===== src/rtl/cpu54_branch_pkg.sv =====
// Shared definitions for execute-stage branch resolution: op encodings, FSM states, widths.
package cpu54_branch_pkg;

    localparam int unsigned XLEN  = 32;
    localparam int unsigned CNT_W = 4;

    typedef enum logic [2:0] {
        BR_NONE = 3'b000,
        BR_BEQ  = 3'b001,
        BR_BNE  = 3'b010,
        BR_BGEZ = 3'b011,
        BR_J    = 3'b100,
        BR_JAL  = 3'b101,
        BR_JR   = 3'b110,
        BR_JALR = 3'b111
    } br_op_e;

    typedef enum logic [1:0] {
        IDLE  = 2'b00,
        REDIR = 2'b01,
        FLUSH = 2'b10
    } br_state_e;

    function automatic logic is_link_op(input br_op_e op);
        return (op == BR_JAL) || (op == BR_JALR);
    endfunction

endpackage


===== src/rtl/branch_target_gen.sv =====
// Combinational taken decision and target address for one branch/jump operation.
import cpu54_branch_pkg::*;

module branch_target_gen (
    input  br_op_e            op,
    input  logic              is_equal,
    input  logic [XLEN-1:0]   pc_plus4,
    input  logic [15:0]       imm16,
    input  logic [25:0]       jidx,
    input  logic [XLEN-1:0]   rs_val,
    output logic [XLEN-1:0]   target,
    output logic              taken
);

    logic [XLEN-1:0] br_target;
    logic [XLEN-1:0] j_target;

    // Word offset sign-extended and scaled to bytes; the add wraps modulo 2^32.
    assign br_target = pc_plus4 + {{14{imm16[15]}}, imm16, 2'b00};
    assign j_target  = {pc_plus4[31:28], jidx, 2'b00};

    always_comb begin
        taken  = 1'b0;
        target = br_target;
        case (op)
            BR_BEQ:          taken = is_equal;
            BR_BNE:          taken = !is_equal;
            BR_BGEZ:         taken = !rs_val[31];
            BR_J, BR_JAL: begin
                taken  = 1'b1;
                target = j_target;
            end
            BR_JR, BR_JALR: begin
                taken  = 1'b1;
                target = rs_val;
            end
            default:         taken = 1'b0;
        endcase
    end

endmodule


===== src/rtl/ex_branch_resolve.sv =====
// Execute-stage branch resolution: registered redirect plus multi-cycle front-end flush.
// Optional statistics counters are built when BRANCH_STATS_EN is defined.
import cpu54_branch_pkg::*;

module ex_branch_resolve #(
    parameter int unsigned FLUSH_CYCLES = 2
) (
    input  logic              clk,
    input  logic              rst,
    input  logic              ex_valid,
    input  logic              ex_stall,
    input  logic [2:0]        br_op,
    input  logic              is_equal,
    input  logic [XLEN-1:0]   rs_val,
    input  logic [XLEN-1:0]   pc_plus4,
    input  logic [15:0]       imm16,
    input  logic [25:0]       jidx,
    output logic              redirect_valid,
    output logic [XLEN-1:0]   redirect_pc,
    output logic              flush_front,
    output logic              link_valid,
    output logic [XLEN-1:0]   link_addr,
    output logic              busy,
    output logic [XLEN-1:0]   br_total,
    output logic [XLEN-1:0]   br_taken
);

    br_op_e           op;
    logic             taken;
    logic [XLEN-1:0]  target;
    logic             accept;

    br_state_e        state_q;
    logic [CNT_W-1:0] cnt_q;
    logic [XLEN-1:0]  redirect_pc_q;
    logic             redirect_valid_q;
    logic             flush_q;
    logic             busy_q;

    assign op = br_op_e'(br_op);

    branch_target_gen u_target_gen (
        .op       (op),
        .is_equal (is_equal),
        .pc_plus4 (pc_plus4),
        .imm16    (imm16),
        .jidx     (jidx),
        .rs_val   (rs_val),
        .target   (target),
        .taken    (taken)
    );

    // Wrong-path instructions during REDIR/FLUSH are never accepted.
    assign accept     = ex_valid && !ex_stall && (state_q == IDLE);
    assign link_valid = accept && !rst && is_link_op(op);
    assign link_addr  = pc_plus4;

    always_ff @(posedge clk) begin
        if (rst) begin
            state_q          <= IDLE;
            cnt_q            <= '0;
            redirect_pc_q    <= '0;
            redirect_valid_q <= 1'b0;
            flush_q          <= 1'b0;
            busy_q           <= 1'b0;
        end else if (!ex_stall) begin
            case (state_q)
                IDLE: begin
                    if (accept && taken) begin
                        state_q          <= REDIR;
                        cnt_q            <= CNT_W'(FLUSH_CYCLES - 1);
                        redirect_pc_q    <= target;
                        redirect_valid_q <= 1'b1;
                        flush_q          <= 1'b1;
                        busy_q           <= 1'b1;
                    end
                end
                REDIR: begin
                    redirect_valid_q <= 1'b0;
                    if (cnt_q == '0) begin
                        state_q <= IDLE;
                        flush_q <= 1'b0;
                        busy_q  <= 1'b0;
                    end else begin
                        state_q <= FLUSH;
                        cnt_q   <= cnt_q - CNT_W'(1);
                    end
                end
                FLUSH: begin
                    if (cnt_q == '0) begin
                        state_q <= IDLE;
                        flush_q <= 1'b0;
                        busy_q  <= 1'b0;
                    end else begin
                        cnt_q <= cnt_q - CNT_W'(1);
                    end
                end
                default: begin
                    state_q          <= IDLE;
                    cnt_q            <= '0;
                    redirect_valid_q <= 1'b0;
                    flush_q          <= 1'b0;
                    busy_q           <= 1'b0;
                end
            endcase
        end
    end

    assign redirect_valid = redirect_valid_q;
    assign redirect_pc    = redirect_pc_q;
    assign flush_front    = flush_q;
    assign busy           = busy_q;

`ifdef BRANCH_STATS_EN
    logic [XLEN-1:0] br_total_q;
    logic [XLEN-1:0] br_taken_q;

    // Saturating event counters, updated only on accepted instructions.
    always_ff @(posedge clk) begin
        if (rst) begin
            br_total_q <= '0;
            br_taken_q <= '0;
        end else if (accept) begin
            if ((op != BR_NONE) && (br_total_q != '1))
                br_total_q <= br_total_q + XLEN'(1);
            if (taken && (br_taken_q != '1))
                br_taken_q <= br_taken_q + XLEN'(1);
        end
    end

    assign br_total = br_total_q;
    assign br_taken = br_taken_q;
`else
    assign br_total = '0;
    assign br_taken = '0;
`endif

endmodule


===== config.mk =====
export PLATFORM = asap7
export DESIGN_NAME = ex_branch_resolve
export DESIGN_NICKNAME = d
export VERILOG_FILES = /design/src/rtl/cpu54_branch_pkg.sv /design/src/rtl/branch_target_gen.sv /design/src/rtl/ex_branch_resolve.sv
export SDC_FILE = /design/constraint.sdc
export NUM_CORES = 1
export LEC_CHECK = 0
export BUFFER_PORTS_ARGS = -buffer_cell BUFx2_ASAP7_75t_R
export CORE_MARGIN = 1.2
export CORE_UTILIZATION = 55
export CORNER = BC
export DETAILED_ROUTE_END_ITERATION = 7
export GPL_ROUTABILITY_DRIVEN = 0
export PLACE_DENSITY = 0.89
export SLEW_MARGIN = 25
export SYNTH_ARGS = -nofsm -noshare
export SYNTH_HDL_FRONTEND = slang
export SYNTH_SLANG_ARGS = --single-unit

===== constraint.sdc =====
# times in ps, capacitances in fF
create_clock -name clk -period 380 [get_ports clk]
set_input_delay 38 -clock clk [delete_from_list [all_inputs] [get_ports clk]]
set_output_delay 38 -clock clk [all_outputs]
set_load 1 [all_outputs]

==> results of run 1 <==
[worst reg2reg max path, stage delays in order, from the launching register on]
cell and delay (ps):
DFFHQNx1 58, AND2x2 26, AND3x1 32, OAI21x1 15
BUFx3 42, OA21x2 33, OR4x1 25, OA21x2 14
NOR2x1 7
[cell usage after synthesis (11+ instances only)]
cell type,instances
NOR2x1,13
AO221x1,11
OA211x2,38
AND2x2,53
XNOR2x2,30
BUFx2,136
XOR2x2,16
AO21x1,90
OR2x2,11
AND3x1,23
OAI21x1,11
NAND2x1,21
DFFHQNx1,40
INVx1,70
MAJx2,11
OA21x2,25
[sequential cells by signal (all words and copies together), names as in the netlist]
name / flops
cnt_q: 4
state_q: 2
redirect_valid: 1
busy: 1
redirect_pc: 32
[logic make-up after synthesis]
group	synth area share
AOI/OAI and AO/OA	0.3264
xor gates and xnor gates	0.1187
DFF	0.1578
and+or+nand+nor	0.1921
adders and majority gates	0.02229
buffers and inverters	0.1821
other	0.0005917
[power groups by stage]
| stage | sequential [mW] | combinational, mW | clock [mW] |
|---|---|---|---|
| 2_1_floorplan | 0.185 | 0.240 | 0 |
| 3_3_place_gp | 0.187 | 0.282 | 0 |
| 3_5_place_dp | 0.187 | 0.284 | 0 |
| 4_1_cts | 0.181 | 0.284 | 0.101 |
| 5_1_grt | 0.181 | 0.298 | 0.105 |
| 6_report | 0.181 | 0.285 | 0.101 |
[worst max path at each step]
stage / to / slack (ps) / cells after the start
finish: cnt_q[1] / 120 / 8
global route: cnt_q[1] / 113 / 8
CTS: cnt_q[1] / 123 / 8
detailed placement: redirect_pc[22] / 86 / 12
global placement: redirect_pc[22] / 87 / 12
floorplan: redirect_pc[22] / 120 / 11
[cells in the final DEF, fill, tap and decap left out, types with 5 or more instances in the layout]
master,n
DFFHQNx1,40
AO221x1,11
XNOR2x1,5
OA21x2,25
BUFx2,181
AOI211x1,8
AO21x1,90
NOR2x1,13
OA211x2,38
XOR2x2,16
NAND2x1,21
AOI21x1,8
OR2x2,11
BUFx4,5
AND4x1,8
TIELOx1,64
AND2x2,53
MAJx2,11
AO32x1,5
AND5x1,5
AND3x1,23
XNOR2x2,30
OR4x1,8
OAI21x1,11
INVx1,70
OR3x1,8
[per-stage QoR]
step	instance area [µm²]	cells	utilization	hold slack [ps]
5_1_grt	83.09	889	0.6370	20.12
6_report	83.09	889	0.6370	19.72
3_3_place_gp	82.27	881	0.6308	40.22
3_5_place_dp	82.27	881	0.6308	40.15
2_1_floorplan	76.68	753	-	39.04
4_1_cts	83.09	889	0.6370	19.13
[per-layer routing]
metal | up-vias | share of wire | track usage
M7 | - | 0 | 0
M6 | 0 | 0 | 0
M5 | 0 | 0.073 | 0.04401
M4 | 146 | 0.13 | 0.03867
M3 | 476 | 0.44 | 0.1987
M2 | 3153 | 0.35 | 0.2388
M1 | 2429 | - | -
[cell type report]
| class | instances | area [µm²] |
|---|---|---|
| clock buffer | 7 | 0.7436 |
| clock inverter | 1 | 0.07290 |
| fill | 767 | 47.34 |
| inverter | 70 | 3.062 |
| multi-input combinational | 438 | 48.76 |
| sequential | 40 | 11.66 |
| tap | 84 | 2.449 |
| tie | 64 | 2.799 |
| timing repair buffer | 185 | 13.54 |
==> results.cfg, run 1 <==
[die]
ios = 246
die_w_um = 13.99
design.die.area_um2 = 195.8
rows = 42
die_h_um = 13.99
start_util = 0.5667
core_um2 = 130.4

[cts]
clockBufferDepth = 2
cts_root_buffer = BUFx4
cts_tree = built
htreeDepth = 2
post-cts-setup-buffers = 0
cts.sinks = 40
clk_pin_slew_ps = 19
clkLatencyLatePin_ps = 42
cts_buffers = 5
cts.repair.resized = 0
cts_hold_buf = 0

[power]
p_total_uw = 566.4
p_int_uw = 372.7
p_seq_frac = 0.320
p_comb_frac = 0.503
cellPowerDensity_nw_per_um2 = 6817
ir_drop_mv = 2.343
clock_power_share = 0.178
p_switching_uw = 193.7
swShare = 0.3419
power_leakage_nw = 52.19

[final_layout]
diodes = 0
fin_nets = 919
drive_above_1_share = 0.4870
area_delta_synth_final_pct = 12.41

[yosys]
syn_area_per_cell_um2 = 0.1071
synth_area_leaders = DFFHQNx1 16%, BUFx2 13%, AO21x1 11%
synth_top_cell_area_share = 0.1578
ys.flop_type = DFFHQNx1
yosysSeqAreaShare = 0.1578
async_flop_share = 0
netlist_instances = 690
synth_cell_type_count = 43
syn_area_um2 = 73.92
yosys_warnings = 1
ys_ff_latch = 40
yosysTopAreaCell = DFFHQNx1

[sta]
period_minus_slack_ps = 260.1
finalSetupViolCount = 0
finalCritPeriodShare = 0.6844
rsz0062_at_grt = no
worstMarginPinSlew_ps = 144.8
timing.fmax_mhz = 3845
slew_violations = 0
tns_ps = 0
clock_skew_ps = 2.361
setup_slack_ps = 119.9
hold_violations = 0
relSlewSlack = 0.5476

[drt]
drtAntennaViolNets = 0
wirelength_um = 1762
dr.pass1.iters = 4
wirelength_m2_um = 615
wire_per_inst_um = 1.982
drtIter0Drc = 153
dr_wl_m4_um = 236
vias = 6204
drt-vias-per-instance = 6.979
drc = 0
wl_m3_um = 782

[worst_setup_path]
crit_family = simple AND/OR/NAND/NOR gates
cp_num_buf_inv = 1
r2r_setup_slack_ps = 120
crit_fanout = 37
required_ps = 412
crit_start = state_q[0]
path_cells = AND2x2 -> AND3x1 -> OAI21x1 -> BUFx3 -> OA21x2 -> OR4x1 -> OA21x2 -> NOR2x1
cp.arrival_ps = 292
worst_path_most_repeated_cell = OA21x2
max_stage_delay_ps = 58
end_kind = flop
slowest_stage = DFFHQNx1
r2r_start = state_q[0]
r2r-end = cnt_q[1]
startpoint_type = flop
r2r_cells = 8
worst-setup-path-type = reg -> reg

[min_path]
hold_depth = 3
hp-class = in -> reg
hp-start = ex_stall
worstHoldEndpoint = state_q[1]

[global_routing]
grtUsageTotal = 0.1061
grt_max_degree = 38
gr-total-overflow = 0
grt_pass1_wl_um = 2726
grt_pass1_vias = 5741

[job]
cap_violations = 0

[placement]
place_ws_ps = 86.19
place_hpwl_um = 1432
port_buffers = 181

[status]
status = completed
No activity file was read; power rests on OpenSTA's default activity.
==> run 2, diff against run 1 <==
--- a/config.mk
+++ b/config.mk
@@ -7,11 +7,11 @@
 export LEC_CHECK = 0
 export BUFFER_PORTS_ARGS = -buffer_cell BUFx2_ASAP7_75t_R
 export CORE_MARGIN = 1.2
-export CORE_UTILIZATION = 55
+export CORE_UTILIZATION = 51
 export CORNER = BC
 export DETAILED_ROUTE_END_ITERATION = 7
 export GPL_ROUTABILITY_DRIVEN = 0
-export PLACE_DENSITY = 0.89
+export PLACE_DENSITY = 0.84
 export SLEW_MARGIN = 25
 export SYNTH_ARGS = -nofsm -noshare
 export SYNTH_HDL_FRONTEND = slang
==> constraint.sdc (replaced) <==
# times in ps, capacitances in fF
create_clock -name clk -period 250 [get_ports clk]
set_input_delay 25 -clock clk [delete_from_list [all_inputs] [get_ports clk]]
set_output_delay 25 -clock clk [all_outputs]
set_load 1 [all_outputs]
==> run 2 against run 1 <==
  * Cell count rose by 3.9%
  * Flip-flop and latch count unchanged
  * Setup slack got worse by 94 ps
  * Sequential power grew 52%
  * Register-to-register slack got worse by 93 ps
  * Highest routed layer unchanged
  * Wire length up 4.6%
  * Sequential share of layout area decreased by 0.48 points
==> results.cfg, run 2 (synthesis results as in run 1) <==
[status]
status = completed

[sta]
period_minus_slack_ps = 223.7
hold_violations = 0
relSlewSlack = 0.7226
timing.hold.ws_ps = 6.706
rsz0062_at_grt = no
setup_slack_ps = 26.33
finalCritPeriodShare = 0.8947
finalSetupViolCount = 0
worstMarginPinSlew_ps = 88.76
clock_skew_ps = 2.103
slew_violations = 0
timing.fmax_mhz = 4471

[cts]
clk_pin_slew_ps = 17
post-cts-setup-buffers = 0
cts.sinks = 40
cts_root_buffer = BUFx4
cts_tree = built
cts.repair.resized = 0
cts_buffers = 5
htreeDepth = 2
cts_hold_buf = 0
clockBufferDepth = 2
clkLatencyLatePin_ps = 42

[drt]
dr.pass1.iters = 4
drtIter0Drc = 131
vias = 6430
drtAntennaViolNets = 0
wire_per_inst_um = 1.995
drt-vias-per-instance = 6.959
drc = 0
wirelength_um = 1843

[final_layout]
diodes = 0
finalNonFillerCells = 924
area_delta_synth_final_pct = 16.39
final_common_cell = BUFx2
largest_reg_flops = 32
drive_above_1_share = 0.5060
design_area_um2 = 86.04
mostFrequentLayoutCells = 181 x BUFx2, 90 x AO21x1, 70 x INVx1, 64 x TIELOx1, 53 x AND2x2
fin_nets = 950

[power]
p_total_uw = 883.5
cellPowerDensity_nw_per_um2 = 10270
ir_drop_mv = 3.337
power_leakage_nw = 54.63

[worst_setup_path]
path_cells = BUFx2 -> AND2x2 -> FAx1 -> INVx1 -> MAJx2 -> MAJx2 -> AO221x1 -> AOI211x1 -> OAI21x1 -> XNOR2x1 -> OA211x2 -> OA21x2
required_ps = 285
max_stage_delay_ps = 28
cp.arrival_ps = 258
end_kind = flop
worst_path_most_repeated_cell = MAJx2
crit_family = compound AO/OA/AOI/OAI gates
startpoint_type = primary input
cp_num_buf_inv = 2
worst-setup-path-type = in -> reg
crit_fanout = 4
slowest_stage = OAI21x1

[min_path]
hp-class = in -> reg

[placement]
place_ws_ps = -23.67
dpl-instance-area_um2 = 85.22
placed_cells = 916
place_hpwl_um = 1539
port_buffers = 181

[job]
cap_violations = 0

[global_routing]
gr-total-overflow = 0
grt_pass1_vias = 5930
grtUsageTotal = 0.1033
grt_pass1_wl_um = 2847
grt_max_degree = 37

[die]
die_h_um = 14.44
start_util = 0.5190
rows = 44
ios = 246
design.die.area_um2 = 208.5
die_w_um = 14.44
core_um2 = 142.4
## run 2: area by class of cell
class	count	area [µm²]
sequential	40	11.66
tie	64	2.799
inverter	70	3.062
timing repair buffer	216	16.37
multi-input combinational	438	48.76
clock buffer	7	0.7436
clock inverter	1	0.07290
tap	88	2.566
fill	819	56.38
## run 2: worst paths after layout
| kind | from | end | slack (ps) | cells after the start |
|---|---|---|---|---|
| setup / recovery | imm16[0] | redirect_pc[22] | 26 | 12 |
| hold / removal | ex_stall | state_q[1] | 7 | 3 |
| setup reg to reg | state_q[1] | cnt_q[1] | 27 | 8 |
| hold reg to reg | redirect_pc[21] | redirect_pc[21] | 40 | 1 |
## run 2: per-layer routing
metal	wire length, µm	global-route usage
M6	0	0
M3	815	0.1967
M4	222	0.03589
M5	140	0.04551
M2	664	0.2275
M7	0	0
## run 2: power breakdown
group | switching (mW) | internal, mW
clock network | 0.0840 | 0.0694
registers | 0.00904 | 0.266
logic | 0.208 | 0.247
## run 2: stage by stage
step | util | setup TNS, ps
4_1_cts | 0.6041 | 0
6_report | 0.6041 | 0
2_1_floorplan | - | 0
3_3_place_gp | 0.5984 | -127.7
3_5_place_dp | 0.5984 | -150.0
5_1_grt | 0.6041 | 0
## run 2: worst register-to-register path, stage delays in order (launching register included)
cell and delay, ps:
DFFHQNx1 49, AND2x2 22, AND3x1 32, OAI21x1 20, BUFx6f 21, OA21x2 26
OR4x1 24, OA21x2 14, NOR2x1 7
==> run 3, diff against run 2 <==
--- a/config.mk
+++ b/config.mk
@@ -11,6 +11,7 @@
 export CORNER = BC
 export DETAILED_ROUTE_END_ITERATION = 7
 export GPL_ROUTABILITY_DRIVEN = 0
+export MAX_ROUTING_LAYER = M5
 export PLACE_DENSITY = 0.84
 export SLEW_MARGIN = 25
 export SYNTH_ARGS = -nofsm -noshare
==> run 3 against run 2 <==
  * Largest cell class unchanged
  * First-iteration DRC count grew 9.9%
  * Hold slack better by 0.28 ps
  * Clock power is 4% higher
  * Sequential share of layout area unchanged
  * Wire length is 0.54% lower
  * Fmax decreased by 0.62%
  * Non-clock buffer count is the same
  * Highest routed layer unchanged
==> results.cfg, run 3 (synthesis results as in run 1) <==
[placement]
place_ws_ps = -24.03
port_buffers = 181
dpl-instance-area_um2 = 85.22
place_hpwl_um = 1535

[cts]
cts_root_buffer = BUFx4
cts_tree = built
htreeDepth = 2
clkLatencyLatePin_ps = 41
cts_buffers = 5
cts.repair.resized = 0
post-cts-setup-buffers = 0
clk_pin_slew_ps = 17
clockBufferDepth = 2
cts_hold_buf = 0
cts.sinks = 40

[worst_setup_path]
worst_path_most_repeated_cell = MAJx2
crit_fanout = 4
slowest_stage = OAI21x1
startpoint_type = primary input
path_cells = BUFx2 -> AND2x2 -> FAx1 -> INVx1 -> MAJx2 -> MAJx2 -> AO221x1 -> AOI211x1 -> OAI21x1 -> XNOR2x1 -> OA211x2 -> OA21x2
required_ps = 283
crit_family = compound AO/OA/AOI/OAI gates
cp_num_buf_inv = 2
max_stage_delay_ps = 28
worst-setup-path-type = in -> reg
end_kind = flop
cp.arrival_ps = 259

[drt]
drtAntennaViolNets = 0
drtIter0Drc = 144
drt-vias-per-instance = 6.845
wire_per_inst_um = 1.986
wirelength_um = 1833
dr.pass1.iters = 4
drc = 0
vias = 6318

[power]
p_switching_uw = 294.9
p_int_uw = 593.3
swShare = 0.3320
power_leakage_nw = 54.67
ir_drop_mv = 3.729
p_seq_frac = 0.309
cellPowerDensity_nw_per_um2 = 10320
clock_power_share = 0.179
p_comb_frac = 0.512

[die]
start_util = 0.5190
ios = 246
die_w_um = 14.44
rows = 44
die_h_um = 14.44
design.die.area_um2 = 208.5
core_um2 = 142.4

[final_layout]
design_area_um2 = 86.04
largest_reg_flops = 32
fillers = 824
seq_area_um2 = 11.66
diodes = 0
drive_above_1_share = 0.5054
final_common_cell = BUFx2
area_delta_synth_final_pct = 16.39
multi_input_area_um2 = 48.76
fin_nets = 950
mostFrequentLayoutCells = 182 x BUFx2, 90 x AO21x1, 70 x INVx1, 64 x TIELOx1, 53 x AND2x2

[global_routing]
grtUsageTotal = 0.1342
gr-total-overflow = 0
grt_pass1_wl_um = 2834
grt_max_degree = 37
grt_pass1_vias = 5970

[sta]
finalCritPeriodShare = 0.9002
setup_slack_ps = 24.94
finalSetupViolCount = 0
worstMarginPinSlew_ps = 86.62
slew_violations = 0
relSlewSlack = 0.7293
rsz0062_at_grt = no
period_minus_slack_ps = 225.1
clock_skew_ps = 2.032
timing.fmax_mhz = 4443
hold_violations = 0

[min_path]
hp-class = in -> reg

[status]
status = completed

[job]
cap_violations = 0
-- run 3: changes by cell type in the layout (fill, tap and decap cells not counted) --
cell    change
BUFx12      +1
BUFx2       +1
BUFx4f      -2
INVx3       -1
-- run 3: path summary, 6_finish.rpt --
path                            cells after the start  slack, ps               to             from
worst max-delay path                               12         25  redirect_pc[22]      pc_plus4[2]
worst min-delay path                                3          7       state_q[1]         ex_stall
worst max register to register                      8         29  redirect_pc[30]       state_q[1]
worst min register to register                      1         41  redirect_pc[21]  redirect_pc[21]
-- run 3: power groups by stage --
stage / registers, mW / logic [mW] / clock network (mW)
floorplan: 0.281 / 0.364 / 0
global placement: 0.283 / 0.450 / 0
detailed placement: 0.283 / 0.453 / 0
CTS: 0.275 / 0.454 / 0.160
global route: 0.275 / 0.475 / 0.165
finish: 0.275 / 0.455 / 0.159
-- run 3: area by class of cell --
class                      instances  area share
timing repair buffer             216      0.1903
inverter                          70     0.03559
clock buffer                       7    0.009490
tap                               88     0.02983
multi-input combinational        438      0.5667
tie                               64     0.03254
sequential                        40      0.1356
-- run 3: metrics by stage --
step / setup TNS [ps] / std cells / hold slack (ps) / utilization / power, mW
final: 0 / 923 / 6.990 / 0.6041 / 0.8883
after global routing: 0 / 923 / 6.639 / 0.6041 / 0.9160
after CTS: 0 / 923 / 5.810 / 0.6041 / 0.8890
after detailed placement: -142.7 / 916 / 40.60 / 0.5984 / 0.7369
after global placement: -128.1 / 916 / 40.27 / 0.5984 / 0.7338
after floorplan: 0 / 753 / 33.06 / - / 0.6452
-- run 3: per-layer routing --
metal  up-vias  routed length (µm)  track usage  share of wire
M1        2488                   -            -              -
M2        3185                 697       0.2381           0.38
M3         491                 814       0.1992           0.44
M4         154                 184      0.02142           0.10
M5           0                 136      0.04394          0.074
M6           0                   0            -              0
M7           -                   0            -              0
-- run 3: worst min-delay path: stages --
cell	delay, ps
BUFx2	14
OR4x1	14
AOI21x1	7
